File: src/rtl/ts_sched_if.sv
// -----------------------------------------------------------------------------
// ts_sched_if
// Purpose : bundles the scheduler's gate-control, queue-FIFO and output-stage
//           signals so they can be passed as one port.
// Signals :
//   in_ts_schedule_valid [3:0]  per-queue schedulable pulse from gate control
//   in_ts_md_outport     [3:0]  per-queue egress port bit
//   in_ts_fifo_empty     [3:0]  per-queue packet FIFO empty
//   in_ts_q_data         [4*DW] per-queue show-ahead head word, Q0 in [DW-1:0]
//   out_ts_q_rden        [3:0]  one-hot FIFO pop
//   out_ts_q2_rden              one-cycle pulse per Q2 packet start
//   out_ts_data          [DW]   forwarded packet word
//   out_ts_data_wr              out_ts_data valid
//   out_ts_outport              egress port of the packet in flight
//   out_ts_pkt_done             one-cycle pulse after the last word
//   out_ts_err                  one-cycle error pulse
//
// Handshake: each queue FIFO is show-ahead. in_ts_q_data holds the head word
// whenever in_ts_fifo_empty is low. A word is consumed on a rising clk edge
// where out_ts_q_rden[i] is high; the FIFO must present the next word (or
// raise empty) by the following edge. out_ts_q_rden[i] is never high while
// in_ts_fifo_empty[i] is high. The output stage has no back-pressure: every
// cycle with out_ts_data_wr high carries exactly one word.
// -----------------------------------------------------------------------------
interface ts_sched_if #(
  parameter int DW = 134
);
  logic [3:0]      in_ts_schedule_valid;
  logic [3:0]      in_ts_md_outport;
  logic [3:0]      in_ts_fifo_empty;
  logic [4*DW-1:0] in_ts_q_data;
  logic [3:0]      out_ts_q_rden;
  logic            out_ts_q2_rden;
  logic [DW-1:0]   out_ts_data;
  logic            out_ts_data_wr;
  logic            out_ts_outport;
  logic            out_ts_pkt_done;
  logic            out_ts_err;

  // Gate control / FIFO / output-stage side.
  modport master (
    output in_ts_schedule_valid,
    output in_ts_md_outport,
    output in_ts_fifo_empty,
    output in_ts_q_data,
    input  out_ts_q_rden,
    input  out_ts_q2_rden,
    input  out_ts_data,
    input  out_ts_data_wr,
    input  out_ts_outport,
    input  out_ts_pkt_done,
    input  out_ts_err
  );

  // Scheduler side.
  modport slave (
    input  in_ts_schedule_valid,
    input  in_ts_md_outport,
    input  in_ts_fifo_empty,
    input  in_ts_q_data,
    output out_ts_q_rden,
    output out_ts_q2_rden,
    output out_ts_data,
    output out_ts_data_wr,
    output out_ts_outport,
    output out_ts_pkt_done,
    output out_ts_err
  );
endinterface

File: src/rtl/ts_sched.sv
// -----------------------------------------------------------------------------
// ts_sched
// Purpose : transmit scheduler behind gate control. On a schedule_valid pulse it
//           picks one queue by strict priority (Q0 highest), then pops that
//           queue's show-ahead FIFO word by word up to EOP and forwards each
//           word to the output stage together with the queue's egress port.
//           Packets longer than MAX_PKT_WORDS are cut: the last forwarded word
//           gets EOP forced and the remainder stays in the FIFO.
// Ports   :
//   clk          clock
//   rst_n        asynchronous reset, active low
//   ts           ts_sched_if.slave bundle (see ts_sched_if)
//   dbg_state_o  current FSM state (0=IDLE, 1=XFER, 2=DONE)
// Word format: bit DW-1 = SOP, bit DW-2 = EOP.
// -----------------------------------------------------------------------------
module ts_sched #(
  parameter int DW            = 134,
  parameter int MAX_PKT_WORDS = 128   // 1..256
) (
  input  logic         clk,
  input  logic         rst_n,
  ts_sched_if.slave    ts,
  output logic [1:0]   dbg_state_o
);

  typedef enum logic [1:0] {
    S_IDLE = 2'd0,
    S_XFER = 2'd1,
    S_DONE = 2'd2
  } state_e;

  // word_cnt counts words already forwarded, so the limit word is the one
  // popped while the count equals MAX_PKT_WORDS-1.
  localparam logic [7:0] LAST_IDX = 8'(MAX_PKT_WORDS - 1);

  state_e        state_q;
  logic [1:0]    sel_q;
  logic [7:0]    word_cnt_q;
  logic [7:0]    word_cnt_d;
  logic [DW-1:0] data_q;
  logic          wr_q;
  logic          outport_q;
  logic          q2_rden_q;
  logic          pkt_done_q;
  logic          err_q;

  logic [1:0]    pick;
  logic          pop;
  logic [DW-1:0] head_word;
  logic [DW-1:0] out_word;
  logic          head_sop;
  logic          head_eop;
  logic          first_word;
  logic          truncate;

  // Priority encoder: scanning from Q3 down leaves the lowest set index.
  always_comb begin
    pick = 2'd0;
    for (int i = 3; i >= 0; i--) begin
      if (ts.in_ts_schedule_valid[i]) pick = 2'(i);
    end
  end

  // Head word of the selected queue.
  always_comb begin
    head_word = '0;
    case (sel_q)
      2'd0: head_word = ts.in_ts_q_data[0*DW +: DW];
      2'd1: head_word = ts.in_ts_q_data[1*DW +: DW];
      2'd2: head_word = ts.in_ts_q_data[2*DW +: DW];
      2'd3: head_word = ts.in_ts_q_data[3*DW +: DW];
      default: head_word = '0;
    endcase
  end

  assign head_sop   = head_word[DW-1];
  assign head_eop   = head_word[DW-2];
  assign first_word = (word_cnt_q == 8'd0);
  assign truncate   = (word_cnt_q == LAST_IDX) && !head_eop;

  // Pop whenever the selected FIFO has a word; an empty FIFO simply stalls.
  assign pop = (state_q == S_XFER) && !ts.in_ts_fifo_empty[sel_q];

  always_comb begin
    out_word = head_word;
    if (truncate) out_word[DW-2] = 1'b1;
  end

  // Saturating word counter.
  assign word_cnt_d = (word_cnt_q == 8'hFF) ? word_cnt_q : word_cnt_q + 8'd1;

  always_ff @(posedge clk or negedge rst_n) begin
    if (!rst_n) begin
      state_q    <= S_IDLE;
      sel_q      <= 2'd0;
      word_cnt_q <= 8'd0;
      data_q     <= '0;
      wr_q       <= 1'b0;
      outport_q  <= 1'b0;
      q2_rden_q  <= 1'b0;
      pkt_done_q <= 1'b0;
      err_q      <= 1'b0;
    end else begin
      // Pulse outputs default low; each is raised for exactly one cycle below.
      q2_rden_q  <= 1'b0;
      pkt_done_q <= 1'b0;
      err_q      <= 1'b0;
      case (state_q)
        S_IDLE: begin
          wr_q <= 1'b0;
          if (|ts.in_ts_schedule_valid) begin
            sel_q      <= pick;
            outport_q  <= ts.in_ts_md_outport[pick];
            word_cnt_q <= 8'd0;
            // gc charges Q2's token bucket once per scheduled packet.
            q2_rden_q  <= (pick == 2'd2);
            state_q    <= S_XFER;
          end
        end
        S_XFER: begin
          if (pop) begin
            data_q     <= out_word;
            wr_q       <= 1'b1;
            word_cnt_q <= word_cnt_d;
            // A missing SOP is flagged but the word still goes out.
            err_q      <= (first_word && !head_sop) || truncate;
            if (head_eop || truncate) state_q <= S_DONE;
          end else begin
            wr_q <= 1'b0;
          end
        end
        S_DONE: begin
          wr_q       <= 1'b0;
          pkt_done_q <= 1'b1;
          state_q    <= S_IDLE;
        end
        default: state_q <= S_IDLE;
      endcase
    end
  end

  assign ts.out_ts_q_rden   = pop ? (4'b0001 << sel_q) : 4'b0000;
  assign ts.out_ts_q2_rden  = q2_rden_q;
  assign ts.out_ts_data     = data_q;
  assign ts.out_ts_data_wr  = wr_q;
  assign ts.out_ts_outport  = outport_q;
  assign ts.out_ts_pkt_done = pkt_done_q;
  assign ts.out_ts_err      = err_q;
  assign dbg_state_o        = state_q;

endmodule

File: src/flat_wrapper.sv
// flat-port wrapper written by rule: the top's interface ports become plain ports
module ts_sched_flat 
#(
  parameter int DW            = 134,
  parameter int MAX_PKT_WORDS = 128            
)
  (clk, rst_n, dbg_state_o, ts_in_ts_schedule_valid, ts_in_ts_md_outport, ts_in_ts_fifo_empty, ts_in_ts_q_data, ts_out_ts_q_rden, ts_out_ts_q2_rden, ts_out_ts_data, ts_out_ts_data_wr, ts_out_ts_outport, ts_out_ts_pkt_done, ts_out_ts_err);
  ts_sched_if #(.DW(DW)) ts_i ();
  input  logic clk;
  input  logic rst_n;
  output logic [1:0] dbg_state_o;
  input wire logic [$bits(ts_i.in_ts_schedule_valid)-1:0] ts_in_ts_schedule_valid;
  input wire logic [$bits(ts_i.in_ts_md_outport)-1:0] ts_in_ts_md_outport;
  input wire logic [$bits(ts_i.in_ts_fifo_empty)-1:0] ts_in_ts_fifo_empty;
  input wire logic [$bits(ts_i.in_ts_q_data)-1:0] ts_in_ts_q_data;
  output wire logic [$bits(ts_i.out_ts_q_rden)-1:0] ts_out_ts_q_rden;
  output wire logic [$bits(ts_i.out_ts_q2_rden)-1:0] ts_out_ts_q2_rden;
  output wire logic [$bits(ts_i.out_ts_data)-1:0] ts_out_ts_data;
  output wire logic [$bits(ts_i.out_ts_data_wr)-1:0] ts_out_ts_data_wr;
  output wire logic [$bits(ts_i.out_ts_outport)-1:0] ts_out_ts_outport;
  output wire logic [$bits(ts_i.out_ts_pkt_done)-1:0] ts_out_ts_pkt_done;
  output wire logic [$bits(ts_i.out_ts_err)-1:0] ts_out_ts_err;
  assign ts_i.in_ts_schedule_valid = ts_in_ts_schedule_valid;
  assign ts_i.in_ts_md_outport = ts_in_ts_md_outport;
  assign ts_i.in_ts_fifo_empty = ts_in_ts_fifo_empty;
  assign ts_i.in_ts_q_data = ts_in_ts_q_data;
  assign ts_out_ts_q_rden = ts_i.out_ts_q_rden;
  assign ts_out_ts_q2_rden = ts_i.out_ts_q2_rden;
  assign ts_out_ts_data = ts_i.out_ts_data;
  assign ts_out_ts_data_wr = ts_i.out_ts_data_wr;
  assign ts_out_ts_outport = ts_i.out_ts_outport;
  assign ts_out_ts_pkt_done = ts_i.out_ts_pkt_done;
  assign ts_out_ts_err = ts_i.out_ts_err;
  ts_sched #(.DW(DW), .MAX_PKT_WORDS(MAX_PKT_WORDS)) u_core (.clk(clk), .rst_n(rst_n), .ts(ts_i), .dbg_state_o(dbg_state_o));
endmodule
File: config.mk
export PLATFORM = asap7
export DESIGN_NAME = ts_sched_flat
export DESIGN_NICKNAME = d
export VERILOG_FILES = /design/src/rtl/ts_sched_if.sv /design/src/rtl/ts_sched.sv /design/src/flat_wrapper.sv
export SDC_FILE = /design/constraint.sdc
export NUM_CORES = 1
export LEC_CHECK = 0
export ABC_AREA = 1
export BUFFER_PORTS_ARGS = -buffer_cell BUFx2_ASAP7_75t_R
export CORE_AREA = 1 1 22.6 22.8
export CORNER = TC
export CTS_BUF_LIST = BUFx4_ASAP7_75t_R BUFx8_ASAP7_75t_R BUFx16f_ASAP7_75t_R
export DETAILED_ROUTE_END_ITERATION = 7
export DIE_AREA = 0 0 23.6 23.8
export PLACE_DENSITY_LB_ADDON = 0.05
export SKIP_CTS_REPAIR_TIMING = 1
export SYNTH_ARGS = -nofsm -noshare
export SYNTH_HDL_FRONTEND = slang
export SYNTH_SLANG_ARGS = --single-unit
File: constraint.sdc
# times in ps, capacitances in fF
create_clock -name clk -period 760 [get_ports clk]
set_clock_uncertainty 15 [all_clocks]
set_input_delay 152 -clock clk [delete_from_list [all_inputs] [get_ports clk]]
set_output_delay 152 -clock clk [all_outputs]
set_load 5 [all_outputs]
File: asap7_excerpts/config.mk
# From asap7/config.mk (excerpt)
# The design's config.mk overrides what is set with ?=.
export DONT_USE_CELLS          = *x1p*_ASAP7* *xp*_ASAP7*
export DONT_USE_CELLS          += SDF* ICG*
export MIN_ROUTING_LAYER       ?= M2
export MIN_CLK_ROUTING_LAYER   ?= M4
export MAX_ROUTING_LAYER       ?= M7
File: asap7_excerpts/tech.lef
# From asap7/lef/asap7_tech_1x_201209.lef (excerpt)
LAYER M1
  TYPE ROUTING ;
  DIRECTION VERTICAL ;
  PITCH 0.036 ;
  WIDTH 0.018 ;
END M1
LAYER M2
  TYPE ROUTING ;
  DIRECTION HORIZONTAL ;
  WIDTH 0.018 ;
  PITCH 0.045 0.036 ;
END M2
LAYER M3
  TYPE ROUTING ;
  DIRECTION VERTICAL ;
  PITCH 0.036 ;
  WIDTH 0.018 ;
END M3
LAYER M4
  TYPE ROUTING ;
  DIRECTION HORIZONTAL ;
  PITCH 0.048 ;
  WIDTH 0.024 ;
END M4
LAYER M5
  TYPE ROUTING ;
  DIRECTION VERTICAL ;
  PITCH 0.048 ;
  WIDTH 0.024 ;
END M5
LAYER M6
  TYPE ROUTING ;
  DIRECTION HORIZONTAL ;
  PITCH 0.064 ;
  WIDTH 0.032 ;
END M6
LAYER M7
  TYPE ROUTING ;
  DIRECTION VERTICAL ;
  PITCH 0.064 ;
  WIDTH 0.032 ;
  TYPE ROUTING ;
  DIRECTION VERTICAL ;
END M7
# From asap7/lef/asap7sc7p5t_28_R_1x_220121a.lef (excerpt)
SITE asap7sc7p5t
  CLASS CORE ;
  SIZE 0.054 BY 0.270 ;
END asap7sc7p5t
File: asap7_excerpts/setRC.tcl
# From asap7/setRC.tcl (excerpt)
# Resistance in kohm and capacitance in fF, per um of wire. Final timing uses extracted values instead.
set_layer_rc -layer M2 -resistance 4.62311E-02 -capacitance 1.84542E-01
set_layer_rc -layer M3 -resistance 3.63251E-02 -capacitance 1.53955E-01
set_layer_rc -layer M4 -resistance 2.03083E-02 -capacitance 1.89434E-01
set_layer_rc -layer M5 -resistance 1.93005E-02 -capacitance 1.71593E-01
set_layer_rc -layer M6 -resistance 1.18619E-02 -capacitance 1.76146E-01
set_layer_rc -layer M7 -resistance 1.25311E-02 -capacitance 1.47030E-01
set_wire_rc -signal -resistance 3.23151E-02 -capacitance 1.73323E-01
set_wire_rc -clock -resistance 5.13971E-02 -capacitance 1.44549E-01
File: asap7_excerpts/cells.lib
/* Parts of the Liberty data used for synthesis and timing (excerpt, values as in the source). It
   holds, for a selection of cell families, the type with the most instances after synthesis of run
   1. It also covers part of the worst setup path after layout of run 1. Some of that path's arcs
   have their delay table, with only the index points near the path's slews and loads. Further
   tables are examples, with their first few index points only. All files have the units and
   conditions of the first. Everything else is left out. */
/* asap7/lib/NLDM/asap7sc7p5t_AO_RVT_TT_nldm_211120.lib.gz */
library (asap7sc7p5t_AO_RVT_TT_nldm_211120) {
  delay_model : table_lookup;
  capacitive_load_unit (1,ff);
  leakage_power_unit : "1pW";
  time_unit : "1ps";
  voltage_unit : "1V";
  nom_temperature : 25;
  nom_voltage : 0.7;
  operating_conditions (PVT_0P7V_25C) {
    process : 1;
    temperature : 25;
    voltage : 0.7;
  }
  cell (AO22x1_ASAP7_75t_R) {
    area : 0.13122;
    leakage_power () {
      value : 109.675;
    }
    pin (Y) {
      direction : output;
      function : "(A1 * A2) + (B1 * B2)";
      max_capacitance : 46.08;
    }
    pin (A1) {
      direction : input;
      capacitance : 0.373286;
      rise_capacitance : 0.373286;
      fall_capacitance : 0.372736;
    }
    pin (A2) {
      direction : input;
      capacitance : 0.408576;
      rise_capacitance : 0.404259;
      fall_capacitance : 0.408576;
    }
    pin (B1) {
      direction : input;
      capacitance : 0.396932;
      rise_capacitance : 0.396932;
      fall_capacitance : 0.391589;
    }
    pin (B2) {
      direction : input;
      capacitance : 0.423442;
      rise_capacitance : 0.423442;
      fall_capacitance : 0.423239;
    }
  }
}
/* asap7/lib/NLDM/asap7sc7p5t_INVBUF_RVT_TT_nldm_220122.lib.gz */
library (asap7sc7p5t_INVBUF_RVT_TT_nldm_211120) {
  lu_table_template (delay_template_7x7_x1) {
    variable_1 : input_net_transition;
    variable_2 : total_output_net_capacitance;
  }
  cell (BUFx2_ASAP7_75t_R) {
    area : 0.0729;
    leakage_power () {
      value : 136.426;
    }
    pin (Y) {
      direction : output;
      function : "A";
      max_capacitance : 92.16;
      timing () {
        related_pin : "A";
        timing_sense : positive_unate;
        timing_type : combinational;
        cell_rise (delay_template_7x7_x1) {
          index_1 ("5, 10, 20");
          index_2 ("2.88, 5.76, 11.52");
          values ( \
            "20.4947, 26.5415, 38.1179", \
            "22.2233, 28.3809, 39.8884", \
            "25.515, 31.5351, 43.0399" \
          );
        }
      }
    }
    pin (A) {
      direction : input;
      capacitance : 0.534279;
      rise_capacitance : 0.534279;
      fall_capacitance : 0.53423;
    }
  }
  cell (INVx1_ASAP7_75t_R) {
    area : 0.04374;
    leakage_power () {
      value : 51.1588;
    }
    pin (Y) {
      direction : output;
      function : "!A";
      max_capacitance : 46.08;
    }
    pin (A) {
      direction : input;
      capacitance : 0.619928;
      rise_capacitance : 0.619928;
      fall_capacitance : 0.619647;
    }
  }
}
/* asap7/lib/NLDM/asap7sc7p5t_OA_RVT_TT_nldm_211120.lib.gz */
library (asap7sc7p5t_OA_RVT_TT_nldm_211120) {
  cell (OAI21x1_ASAP7_75t_R) {
    area : 0.11664;
    leakage_power () {
      value : 140.085;
    }
    pin (Y) {
      direction : output;
      function : "(!A1 * !A2) + (!B)";
      max_capacitance : 46.08;
    }
    pin (A1) {
      direction : input;
      capacitance : 1.1124;
      rise_capacitance : 1.1124;
      fall_capacitance : 1.09705;
    }
    pin (A2) {
      direction : input;
      capacitance : 0.952497;
      rise_capacitance : 0.952497;
      fall_capacitance : 0.952422;
    }
    pin (B) {
      direction : input;
      capacitance : 1.25069;
      rise_capacitance : 1.24855;
      fall_capacitance : 1.25069;
    }
  }
}
/* asap7/lib/NLDM/asap7sc7p5t_SEQ_RVT_TT_nldm_220123.lib */
library (asap7sc7p5t_SEQ_RVT_TT_nldm_220123) {
  lu_table_template (delay_template_7x7) {
    variable_1 : input_net_transition;
    variable_2 : total_output_net_capacitance;
  }
  power_lut_template (passive_power_template_7x1) {
    variable_1 : input_transition_time;
  }
  cell (DFFASRHQNx1_ASAP7_75t_R) {
    area : 0.37908;
    leakage_power () {
      value : 288.555;
    }
    pin (QN) {
      direction : output;
      function : "IQN";
      max_capacitance : 46.08;
      timing () {
        related_pin : "CLK";
        timing_sense : non_unate;
        timing_type : rising_edge;
        cell_rise (delay_template_7x7) {
          index_1 ("5, 10, 20");
          index_2 ("5.76, 11.52, 23.04");
          values ( \
            "79.1087, 103.387, 149.391", \
            "80.8384, 105.117, 151.12", \
            "84.197, 108.496, 154.343" \
          );
        }
      }
    }
    pin (CLK) {
      direction : input;
      capacitance : 0.462899;
      rise_capacitance : 0.462899;
      fall_capacitance : 0.461096;
      internal_power () {
        when : "(!D * !RESETN * !SETN * !QN)";
        rise_power (passive_power_template_7x1) {
          index_1 ("5, 10");
          values ( \
            "0.267014, 0.264108" \
          );
        }
      }
    }
    pin (D) {
      direction : input;
      capacitance : 0.561679;
      rise_capacitance : 0.561679;
      fall_capacitance : 0.558755;
    }
    pin (RESETN) {
      direction : input;
      capacitance : 0.73979;
      rise_capacitance : 0.73979;
      fall_capacitance : 0.737324;
    }
    pin (SETN) {
      direction : input;
      capacitance : 1.07945;
      rise_capacitance : 1.07724;
      fall_capacitance : 1.07945;
    }
    ff (IQN,IQNN) {
      clear : "!SETN";
      clocked_on : "CLK";
      next_state : "!D";
      preset : "!RESETN";
    }
  }
}
/* asap7/lib/NLDM/asap7sc7p5t_SIMPLE_RVT_TT_nldm_211120.lib.gz */
library (asap7sc7p5t_SIMPLE_RVT_TT_nldm_211120) {
  lu_table_template (delay_template_7x7_x1) {
    variable_1 : input_net_transition;
    variable_2 : total_output_net_capacitance;
  }
  cell (AND2x2_ASAP7_75t_R) {
    area : 0.08748;
    pin (Y) {
      direction : output;
      function : "(A * B)";
      max_capacitance : 92.16;
      timing () {
        related_pin : "B";
        timing_sense : positive_unate;
        timing_type : combinational;
        cell_rise (delay_template_7x7_x1) {
          index_1 ("80, 160");
          index_2 ("23.04, 46.08");
          values ( \
            "80.9535, 126.654", \
            "90.0904, 136.087" \
          );
        }
      }
    }
    pin (A) {
      direction : input;
      capacitance : 0.483326;
      rise_capacitance : 0.483326;
      fall_capacitance : 0.470103;
    }
    pin (B) {
      direction : input;
      capacitance : 0.526322;
      rise_capacitance : 0.526025;
      fall_capacitance : 0.526322;
    }
  }
  cell (AND3x1_ASAP7_75t_R) {
    area : 0.08748;
    pin (Y) {
      direction : output;
      function : "(A * B * C)";
      max_capacitance : 46.08;
      timing () {
        related_pin : "C";
        timing_sense : positive_unate;
        timing_type : combinational;
        cell_rise (delay_template_7x7_x1) {
          index_1 ("160, 320");
          index_2 ("0.72, 1.44, 2.88");
          values ( \
            "39.6781, 43.7865, 50.6245", \
            "48.1156, 52.6303, 59.9047" \
          );
        }
      }
    }
    pin (A) {
      direction : input;
      capacitance : 0.589755;
      rise_capacitance : 0.589102;
      fall_capacitance : 0.589755;
    }
    pin (B) {
      direction : input;
      capacitance : 0.553015;
      rise_capacitance : 0.553015;
      fall_capacitance : 0.541101;
    }
    pin (C) {
      direction : input;
      capacitance : 0.55229;
      rise_capacitance : 0.55229;
      fall_capacitance : 0.539277;
    }
  }
}
Word-level counts from Yosys, hierarchy flattened --
Index checks and enable logic that the tools add are counted. W data, S select, Z words.
Storage, ports and cells: word-level logic and storage cells 70, register bits after elaboration 151, output and inout bits 145, bits of input ports 550
Operators by class: order comparisons 2, add/subtract/negate cells 1, mux-type cells 26, shift operators 1, eq/ne operators 12, reduce and logical (&&, ||, !) cells 19
Operator list (count):
- $pmux W134 S4 | 1
- $mux W8 | 3
- $pmux W8 S2 | 1
- $mux W2 | 7
- $mux W1 | 9
- $add A8 B1 Y8 const B | 1
- $eq A2 B2 Y1 const B | 4
- $eq A8 B7 Y1 const B | 1
- $eq A8 B8 Y1 const B | 1
- $logic_not A8 Y1 | 1
- $lt A2 B3 Y1 const B | 2
- $bmux W1 S2 | 2
- $eq A2 B1 Y1 const B | 2
- $logic_not A2 Y1 | 2
- $mux W4 | 1
- $ne A2 B1 Y1 const B | 2
- $ne A2 B2 Y1 const B | 2
- $pmux W2 S2 | 1
- $reduce_and A2 Y1 | 2
- $reduce_and A4 Y1 | 1
- $reduce_bool A2 Y1 | 2
- $reduce_or A4 Y1 | 1
- $shl A1 B2 Y4 const A | 1
- $logic_and A1 B1 Y1 | 3
- other kinds (5) | 8

Depth between registers and ports, before layout --
Gate-level depths: netlist of run 1.
depth after elaboration 8, depth in mapped cells 11, mapped depth without buffers 8

Worst setup path after synthesis of run 1 --
OpenSTA, ideal clock, no wires.
path kind flip-flop to output port, start register u_core.sel_q[1], end output ts_out_ts_q_rden[3], stages on the path, launching flop included 6, arrival time 242.7 ps, slack 350.3 ps, required time 593.0 ps, buffers on the path 3, cells stage by stage DFFASRHQNx1 BUFx3 NOR2x1 BUFx2 BUFx2 AND3x1
On the way: cells in the longest elaborated chain, start to end 5, elaborated cells between the ends (all ways) 6, those cells by class 1 x shift; 3 x mux; 2 x reduce/logical
Ends and longest elaborated chain:
- from (decl) | RTL line ts_sched.sv:37 | logic [1:0] sel_q;
- from (signal assigned) | RTL line ts_sched.sv:112 | sel_q <= pick;
- $bmux W1 S2 | RTL line ts_sched.sv:82 | assign pop = (state_q == S_XFER) && !ts.in_ts_fifo_empty[sel_q];
- $mux W1 (implied by the code) | RTL line ts_sched.sv:82
- $logic_not A1 Y1 | RTL line ts_sched.sv:82
- $logic_and A1 B1 Y1 | RTL line ts_sched.sv:82
- $mux W4 * | RTL line ts_sched.sv:142 | assign ts.out_ts_q_rden = pop ? (4'b0001 << sel_q) : 4'b0000;
- to (decl) | RTL line flat_wrapper.sv:16 | output wire logic [$bits(ts_i.out_ts_q_rden)-1:0] ts_out_ts_q_rden;
Every way passes the cells marked *; elsewhere a longest branch is shown, timed or not. The select of a mux whose other input is x is not followed.

Worst setup path after layout of run 1 --
start register u_core.sel_q[0], end output ts_out_ts_q_rden[0]
The elaborated chain is that of the path after synthesis.

Cells and area after synthesis of run 1, for the excerpt's cell types --
Cells by type:
- OAI21x1 | count 265, area of all instances 30.910 µm²
- AO22x1 | count 255, area of all instances 33.461 µm²
- INVx1 | count 163, area of all instances 7.130 µm²
- DFFASRHQNx1 | count 151, area of all instances 57.241 µm²
- BUFx2 | count 57, area of all instances 4.155 µm²
- AND2x2 | count 15, area of all instances 1.312 µm²
- AND3x1 | count 13, area of all instances 1.137 µm²
- other types (21) | count 141, area of all instances 15.251 µm²
- all cells | count 1060, area of all instances 150.597 µm²

Slew, load and delay along the final worst setup path of run 1 --
With extracted wires. A load is pins plus wire; the timer also models wire resistance, so a delay can differ from the table's value at that load.
Start of the path: path kind flip-flop to output port, clock arrival at the launching flip-flop 79.5 ps
Arcs:
- DFFASRHQNx1 | arc CLK->QN, edges rise->rise, wire delay to the input 0.0 ps, input transition 13.2 ps, fanout 15, output load 13.94 fF, arc delay 114.5 ps, output arrival 194.0 ps
- AND2x2 | arc B->Y, edges rise->rise, wire delay to the input 1.2 ps, input transition 137.3 ps, fanout 63, output load 43.36 fF, arc delay 107.4 ps, output arrival 302.7 ps
- AND3x1 | arc C->Y, edges rise->rise, wire delay to the input 22.5 ps, input transition 228.6 ps, fanout 1, output load 0.66 fF, arc delay 42.9 ps, output arrival 368.1 ps
- BUFx2 | arc A->Y, edges rise->rise, wire delay to the input 0.1 ps, input transition 15.7 ps, fanout 1, output load 6.04 fF, arc delay 29.5 ps, output arrival 397.6 ps
At the end point: arrival time 400.0 ps, required time 593.0 ps, slack 193.0 ps

==> metrics, run 1 <==
Peak Freq 1764 MHz; commonest non-fill, non-tap cell in the layout BUFx2; largest family of logic cells by synthesized area compound AO/OA/AOI/OAI gates; starting density of the core 0.3236; total gr overflow 0; die area 561.7 um^2; Worst Setup End Kind output port; Slew Viols, Final 0; max-cap viol count 0; combinational group share of total power 0.621; WL M2 1880 um; fin nets 2,394; top-area cell type share of the netlist area 0.3801; outcome complete, no violations; global-route wire length before repair 8027 um; Port Buf Inserts 694; Die Height 23.80 um; Fin. Hold Viols 0; Routed WL 5579 um; M4 WL 774 um; compound-cell area share of the yosys netlist 0.4525; number of remaining DRC errors 0; WS Path Type flop to output port; layout cell share with drive strength beyond 1 0.4111; Ys Warns 1; vias 14,190; Worst-Skew Late Latency 81 ps; startpoint types flop; XOR/XNOR Fraction of Synth Area 0; WP data arrival 400 ps; number of synthesized register bits 151; Via density 7.040; TritonRoute pass-1 iters 3; Worst Path Required 593 ps; Hold WS 40.77 ps; CTS Sinks 151; cell area power density 9354 nW/um^2; sw frac 0.4977; number of global-route vias before repair 13,530; M3 wire len 2424 um; P_leak 0.1449 uW; Cell Rows 80; Mapped Cells 1,060; RSZ-0062 raised after global routing false; post-route ant nets 0; Finish-stage setup viols 0; Total Routing Usage GR 0.1162; Clock Tree Buf Depth 2; Mean Syn Cell Area 0.1421 um^2; Die Wd 23.60 um; antenna cells 0; worst-margin pin slew 308.1 ps; largest net degree at the start of global routing 136; Post-Syn Area 150.6 um^2; DR iter-0 viols 203; crit path time final 567.0 ps; post-synthesis adder-cell area fraction 0; Root Buffer BUFx8; Internal 994.7 uW; cts bufs inserted 17; gpl congestion 0.5804; Clk pin slew, worst setup/hold paths 13 ps; # IOs 695; post-synth cell types 28; register area share after synthesis 0.3801; Core Region 465.4 um^2; crit-path max FO 63; share of power burned in registers 0.242; H-tree depth 4; Peak supply drop 4.575 mV; # fillers 2,620; post-DP HPWL 4429 um; Rel. slew slack 0.03730; Total Negative Setup Slacks 0 ps; Final period util 0.7460; routed length per placed instance 2.767 um; Clock Power Share 0.137; Min-Delay Path Class flop to flop; largest cells by area after synthesis DFFASRHQNx1 38%, AO22x1 22%, OAI21x1 21%; simple-gate portion of the synthesized area 0.05828; CTS tree done; Syn-to-layout area delta 40.59%; NetSw 985.7 uW; post-synth top area cell DFFASRHQNx1; most frequent cells in the layout 693 x BUFx2, 265 x OAI21x1, 255 x AO22x1, 163 x INVx1
==> cells by family after synthesis <==
family                 after synthesis
AOI/OAI and AO/OA                  558
buffers and inverters              256
DFF                                151
other                                1
and+or+nand+nor                     94
==> final timing paths <==
kind / endpoint / cells past startpoint / slack, ps / from
min reg2reg: u_core.ts.out_ts_data[96] / 1 / 41 / u_core.ts.out_ts_data[96]
min in group asynchronous: u_core.ts.out_ts_data[64] / 1 / 79 / rst_n
max in group asynchronous: u_core.ts.out_ts_data[111] / 2 / 488 / rst_n
max reg2reg: u_core.ts.out_ts_data[126] / 8 / 234 / u_core.sel_q[0]
min: u_core.ts.out_ts_data[96] / 1 / 41 / u_core.ts.out_ts_data[96]
max: ts_out_ts_q_rden[0] / 3 / 193 / u_core.sel_q[0]
==> power by group through the flow <==
stage	clock network (uW)	registers [uW]	logic (uW)
5_1_grt	285	488	1290
3_3_place_gp	0	486	1230
3_5_place_dp	0	485	1230
6_report	272	480	1230
2_1_floorplan	0	469	1020
4_1_cts	276	481	1230
==> synth_stat cells <==
cell,count
AND3x1,13
OAI21x1,265
INVx2,1
BUFx2,57
INVx1,163
NAND2x2,2
AOI21x1,7
AO22x1,255
INVx3,2
BUFx6f,6
NAND2x1,18
DFFASRHQNx1,151
AND2x2,15
AOI22x1,2
TIEHIx1,1
NOR2x2,1
AND4x1,2
AO21x1,23
AND2x4,1
OAI22x1,1
BUFx4f,9
NAND3x1,3
NOR3x1,1
BUFx3,10
NOR2x1,26
OR3x1,12
BUFx12f,8
OA21x2,5
==> registers in the layout, indices dropped and copies added (netlist names) <==
name                       count
u_core.ts.out_ts_data_wr       1
u_core.ts.out_ts_pkt_done      1
u_core.sel_q                   2
u_core.ts.out_ts_q2_rden       1
u_core.dbg_state_o             2
u_core.ts.out_ts_data        134
u_core.word_cnt_q              8
u_core.ts.out_ts_err           1
u_core.ts.out_ts_outport       1
==> critical path, cell delays in order, from the launching register on <==
cell         delay, ps
DFFASRHQNx1        115
AND2x2             107
AND3x1              43
BUFx2               29
==> metrics by stage <==
step / cells / utilization / power [uW] / worst slack (ps) / instance area (um^2)
2_1_floorplan: 1210 / - / 1488 / 350.3 / 157.2
3_3_place_gp: 1985 / 0.4407 / 1713 / 250.5 / 205.1
3_5_place_dp: 1985 / 0.4407 / 1716 / 252.4 / 205.1
4_1_cts: 2016 / 0.4550 / 1990 / 193.9 / 211.7
5_1_grt: 2016 / 0.4550 / 2062 / 177.6 / 211.7
6_report: 2016 / 0.4550 / 1981 / 193.0 / 211.7
==> layer usage <==
| layer | global-route usage | vias up | part of all wire |
|---|---|---|---|
| M1 | - | 5199 | - |
| M2 | 0.2367 | 7463 | 0.34 |
| M3 | 0.2166 | 1069 | 0.43 |
| M4 | 0.07048 | 458 | 0.14 |
| M5 | 0.05270 | 4 | 0.089 |
| M6 | 0 | 0 | 0 |
| M7 | 0 | - | 0 |
==> final cells by class <==
cell class                      instances  area, um^2  area share
Sequential cell                       151       57.24      0.2703
Timing Repair Buffer                  705       52.34      0.2472
Tap cell                              160       4.666     0.02204
Tie cell                              151       6.605     0.03119
Clock inverter                         11      0.9331    0.004407
Multi-Input combinational cell        652       76.92      0.3633
Clock buffer                           20       5.686     0.02686
Inverter                              166       7.334     0.03464
(Power assumes the default switching activity.)
==> inputs of run 2 (changes only) <==
- ABC_AREA: 1 -> 0
- CORE_AREA: 1 1 22.6 22.8 -> 1 1 22.5 22.7
- DIE_AREA: 0 0 23.6 23.8 -> 0 0 23.5 23.7
- clock period: 760 -> 460 ps (I/O delays scaled with it)
==> metrics, run 2 <==
crit path launch u_core.sel_q[0]; total gr overflow 0 (unchanged); largest cells by area after synthesis DFFASRHQNx1 34%, AO21x1 21%, AND2x2 14%; post-synth top area cell DFFASRHQNx1; Final period util 0.9331; Synth top cells by count 401 x AO21x1, 268 x AND2x2, 160 x INVx1; CTS Sinks 151 (unchanged); Ys Warns 1 (unchanged); antenna cells 0 (unchanged); outcome complete, no violations; Clock Tree Buf Depth 2 (unchanged); Root Buffer BUFx8; number of synthesized register bits 151 (unchanged); # fillers 2,776 (+6.0%); Worst-Skew Late Latency 81 ps (about the same); FF-to-FF setup slack 53 ps (-181 ps); register area share after synthesis 0.3402 (-0.03986); vias 16,690 (+18%); global-route wire length before repair 9098 um (+13%); WP data arrival 322 ps (-78 ps); WS Path Type flop to output port; routed length per placed instance 2.613 um (-5.6%); WL M2 2201 um (+17%); worst flop-to-flop path startpoint u_core.sel_q[0]; Rel. slew slack 0.02627 (-0.01103); Peak supply drop 7.378 mV (+61%); worst-margin pin slew 311.6 ps (+3.529 ps); largest net degree at the start of global routing 134 (-1.5%); worst setup path end ts_out_ts_q_rden[3]; TritonRoute pass-1 iters 4 (+1); Async SR Flop Fraction 1.000 (unchanged); Peak Freq 2330 MHz; Fin. Hold Viols 0 (unchanged); final setup margin 30.79 ps (-162.2 ps); Slew Viols, Final 0 (unchanged); Min-Delay Path Class input pin to asynchronous set/reset pin; Finish-stage setup viols 0 (unchanged); Syn-to-layout area delta 37.86%; capture point of the worst reg-to-reg path u_core.ts.out_ts_data[98]; cell area power density 16,480 nW/um^2 (+76%); Non-Filler Instances 2,404 (+19%); Mean Syn Cell Area 0.1159 um^2 (-18%); top-area cell type share of the netlist area 0.3402 (-0.03986); # IOs 695 (unchanged); layout cell share with drive strength beyond 1 0.5865 (+0.1754); fin nets 2,781 (+16%); max reg flops 134 (unchanged); post-synth cell types 28 (unchanged); Total Routing Usage GR 0.1316 (+0.01532); Synth Flop Type DFFASRHQNx1; startpoint types flop; P_leak 0.1837 uW (+27%); Port Buf Inserts 694 (unchanged); Clk pin slew, worst setup/hold paths 14 ps (about the same); Placed Instances 2,364 (+19%); most frequent cells in the layout 693 x BUFx2, 401 x AO21x1, 268 x AND2x2, 159 x INVx1; max-cap viol count 0 (unchanged); CTS tree done; Placement Setup Slack 38.78 ps (-213.6 ps); M4 WL 898 um (+16%); cts bufs inserted 17 (unchanged); Worst Path Required 353 ps (-240 ps); Final Cell Area 231.9 um^2 (+9.5%); H-tree depth 4 (unchanged); die area 557.0 um^2 (-0.84%); Cell Rows 80 (unchanged); crit-path max FO 9 (-86%); DR iter-0 viols 400 (+97%); M3 wire len 2616 um (+7.9%); Mapped Cells 1,451 (+37%); RSZ-0062 raised after global routing false; Core Region 463.1 um^2 (-0.50%); R2R cell count 6 (-2); Die Wd 23.50 um (-0.42%); commonest non-fill, non-tap cell in the layout BUFx2; number of remaining DRC errors 0 (unchanged); Routed WL 6281 um (+13%); crit path time final 429.2 ps; post-DP HPWL 4874 um (+10%); Post-DP Area 224.1 um^2 (+9.2%); Worst Setup End Kind output port; Post-Syn Area 168.2 um^2 (+12%); post-route ant nets 0 (unchanged); top-count cell post-synth AO21x1; number of global-route vias before repair 15,570 (+15%); Via density 6.944 (-1.4%); gpl congestion 0.5969 (+2.8%); Die Height 23.70 um (-0.42%); starting density of the core 0.3633 (+0.03973)
-- run 2: critical path: stages (launching register included) --
cell and delay (ps):
DFFASRHQNx1 65, BUFx6f 28, NAND2x1 14, OA211x2 37, OAI21x1 23, OR3x1 34, INVx1 9, BUFx2 27
-- run 2: layout make-up --
type | instances | area (um^2) | area share
clock inverter | 12 | 0.9331 | 0.004023
sequential | 151 | 57.24 | 0.2468
clock buffer | 20 | 5.759 | 0.02483
tap | 160 | 4.666 | 0.02012
timing repair buffer | 730 | 55.29 | 0.2384
tie | 151 | 6.605 | 0.02848
multi-input combinational | 1018 | 94.26 | 0.4064
inverter | 162 | 7.188 | 0.03099
-- run 2: through the flow --
| step | utilization | setup TNS [ps] | hold WS [ps] | power [uW] |
|---|---|---|---|---|
| 2_1_floorplan | - | 0 | 44.38 | 2879 |
| 3_3_place_gp | 0.4839 | 0 | 48.77 | 3342 |
| 3_5_place_dp | 0.4839 | 0 | 48.79 | 3350 |
| 4_1_cts | 0.4984 | -41.41 | 12.77 | 3811 |
| 5_1_grt | 0.5009 | 0 | 6.508 | 3966 |
| 6_report | 0.5009 | 0 | 8.274 | 3822 |
-- run 2: power by group --
part	leakage, uW	switching (uW)	internal (uW)
logic	0.148	1390	1260
clock network	0.0100	180	273
registers	0.0256	62.6	662
total	0.184	1630	2190
-- run 2: logic make-up (layout without fill, tap and decap cells) --
logic type / count (synthesis) / in the layout / share of synthesized area
buffers and inverters: 281 / 924 / 0.09923
AND/OR/NAND/NOR: 455 / 455 / 0.2388
AO/OA/AOI/OAI: 563 / 563 / 0.3215
other: 1 / 151 / 0.0002600
flip-flops: 151 / 151 / 0.3402
-- run 2: worst min path at each step --
| stage | from | to |
|---|---|---|
| floorplan | u_core.word_cnt_q[6] | u_core.word_cnt_q[6] |
| global placement | u_core.word_cnt_q[6] | u_core.word_cnt_q[6] |
| detailed placement | u_core.word_cnt_q[6] | u_core.word_cnt_q[6] |
| CTS | rst_n | u_core.ts.out_ts_data[49] |
| global route | rst_n | u_core.ts.out_ts_data[49] |
| finish | rst_n | u_core.ts.out_ts_data[49] |
-- run 2: metal layers --
layer | vias up | track usage
M1 | 6250 | -
M2 | 8691 | 0.2841
M3 | 1296 | 0.2338
M4 | 454 | 0.07295
M5 | 2 | 0.06388
M6 | 0 | 0
M7 | - | 0
==> inputs of run 3 (changes only) <==
- CORE_AREA: 1 1 22.5 22.7 -> default
- CORE_ASPECT_RATIO: default -> 0.8
- CORE_MARGIN: default -> 1.5
- CORE_UTILIZATION: default -> 39
- DIE_AREA: 0 0 23.5 23.7 -> default
==> metrics, run 3 (synthesized netlist as in run 2, its figures left out) <==
Rel. slew slack -0.08215 (-0.1084); Min-Delay Path Class input pin to asynchronous set/reset pin; share of power burned in registers 0.192 (+0.002); Total Routing Usage GR 0.1341 (+0.002564); Non-Filler Instances 2,365 (-1.6%); global-route wire length before repair 9314 um (+2.4%); Finish-stage setup viols 0 (unchanged); Peak supply drop 9.881 mV (+34%); gpl congestion 0.5930 (-0.65%); Clock Power Share 0.124 (+0.005); cts bufs inserted 17 (unchanged); CTS tree done; Worst-Skew Late Latency 78 ps (-3 ps); worst flop-to-flop path startpoint u_core.sel_q[0]; antenna cells 0 (unchanged); P_leak 0.1817 uW (-1.1%); number of remaining DRC errors 0 (unchanged); Peak Freq 2224 MHz (-4.5%); vias 16,840 (+0.90%); worst-margin pin slew 346.3 ps (+34.69 ps); Core Region 425.3 um^2 (-8.1%); Slew Viols, Final 50 (+50); post-DP HPWL 5123 um (+5.1%); most frequent cells in the layout 693 x BUFx2, 401 x AO21x1, 268 x AND2x2, 159 x INVx1; RSZ-0062 raised after global routing false; Placed Instances 2,329 (-1.5%); largest net degree at the start of global routing 134 (unchanged); combinational group share of total power 0.685 (-0.007); Worst Setup End Kind flop; max reg flops 134 (unchanged); WP data arrival 503 ps (+181 ps); TritonRoute pass-1 iters 4 (unchanged); post-route ant nets 0 (unchanged); R2R cell count 7 (+1); CTS Sinks 151 (unchanged); WS Path Type flop to flop; crit path launch u_core.sel_q[0]; failing checks slew limit; crit-path max FO 111 (+102); outcome finished, violations left; crit path time final 449.6 ps (+20.38 ps); Die Wd 26.22 um (+12%); Port Buf Inserts 694 (unchanged); routed length per placed instance 2.781 um (+6.5%); startpoint types flop; Root Buffer BUFx8; Routed WL 6578 um (+4.7%); Fin. Hold Viols 0 (unchanged); H-tree depth 4 (unchanged); commonest non-fill, non-tap cell in the layout BUFx2; Final period util 0.9774 (+0.04429); Clk pin slew, worst setup/hold paths 15 ps (about the same); total gr overflow 0 (unchanged); layout cell share with drive strength beyond 1 0.5841 (-0.002334); number of global-route vias before repair 15,560 (-0.039%); DR iter-0 viols 407 (+1.8%); cell area power density 16,550 nW/um^2 (+0.44%); sw frac 0.4237 (-0.002472); Worst Path Required 513 ps (+160 ps); fin nets 2,767 (-0.50%); Cell Rows 68 (-15%); post-layout util 0.5402 (+0.03933); Total Negative Setup Slacks 0 ps (unchanged); die area 565.8 um^2 (+1.6%); Die Height 21.58 um (-9.0%); max-cap viol count 0 (unchanged); # IOs 695 (unchanged); Clock Tree Buf Depth 2 (unchanged); NetSw 1612 uW (-1.1%); starting density of the core 0.3956 (+0.03223); Via density 7.122 (+2.6%); Syn-to-layout area delta 36.57%; Internal 2192 uW (about the same)
## run 3: changes by cell type in the layout (fill, tap and decap cells not counted)
cell     before  now
BUFx3        16    9
INVx2         4    1
INVx5         2    0
BUFx24        1    0
NAND2x1      16   15
BUFx10        1    3
BUFx6f       18   10
INVx4         5    2
BUFx8         3    7
NAND2x2       0    1
INVx3         4    7
## run 3: path summary, 6_finish.rpt
path / endpoint / slack (ps)
setup / recovery: u_core.ts.out_ts_data[0] / 10
min in group clk: u_core.ts.out_ts_q2_rden / 24
hold reg to reg: u_core.word_cnt_q[6] / 47
max in group asynchronous: u_core.ts.out_ts_data[86] / 281
setup reg to reg: u_core.ts.out_ts_data[0] / 10
hold / removal: u_core.ts.out_ts_data[106] / 5
## run 3: worst max-delay path, stage by stage (launching register included)
cell         delay [ps]
DFFASRHQNx1          78
BUFx6f               33
BUFx6f               27
AND2x2               74
AO21x1               27
OR2x2                24
OA211x2              35
AO21x1               23
## run 3: power groups by stage
stage / combinational (uW) / sequential (uW) / clock, uW
final: 2600 / 728 / 470
after global routing: 2720 / 737 / 487
after CTS: 2590 / 735 / 474
after detailed placement: 2580 / 741 / 0
after global placement: 2570 / 740 / 0
after floorplan: 2150 / 724 / 0
## run 3: final cells by class
cell class / instances / area (um^2)
inverters: 162 / 7.188
repair buffers: 716 / 53.48
multi-input cells: 1018 / 94.32
flip-flops and latches: 151 / 57.24
fillers: 2587 / 195.6
well taps: 136 / 3.966
clock inverters: 7 / 0.5103
clock buffers: 24 / 6.459
tie cells: 151 / 6.605
## run 3: per-stage QoR
stage               total power, uW  hold slack [ps]  worst slack, ps  cell area, um^2
floorplan                      2879            44.38            95.63            174.8
global placement               3308            47.48            83.86            222.2
detailed placement             3319            47.46            79.58            222.2
CTS                            3794            7.504            3.272            229.2
global route                   3941            4.042            16.84            229.8
finish                         3803            4.564            10.42            229.8
## run 3: routing by layer
metal / GRT usage / up-vias / share of wire / wire length (um)
M7: 0 / - / 0 / 0
M6: 0 / 0 / 0.00091 / 6
M5: 0.09001 / 4 / 0.12 / 798
M4: 0.09091 / 515 / 0.15 / 993
M3: 0.2286 / 1401 / 0.40 / 2623
M2: 0.2621 / 8703 / 0.33 / 2156
M1: - / 6221 / - / -
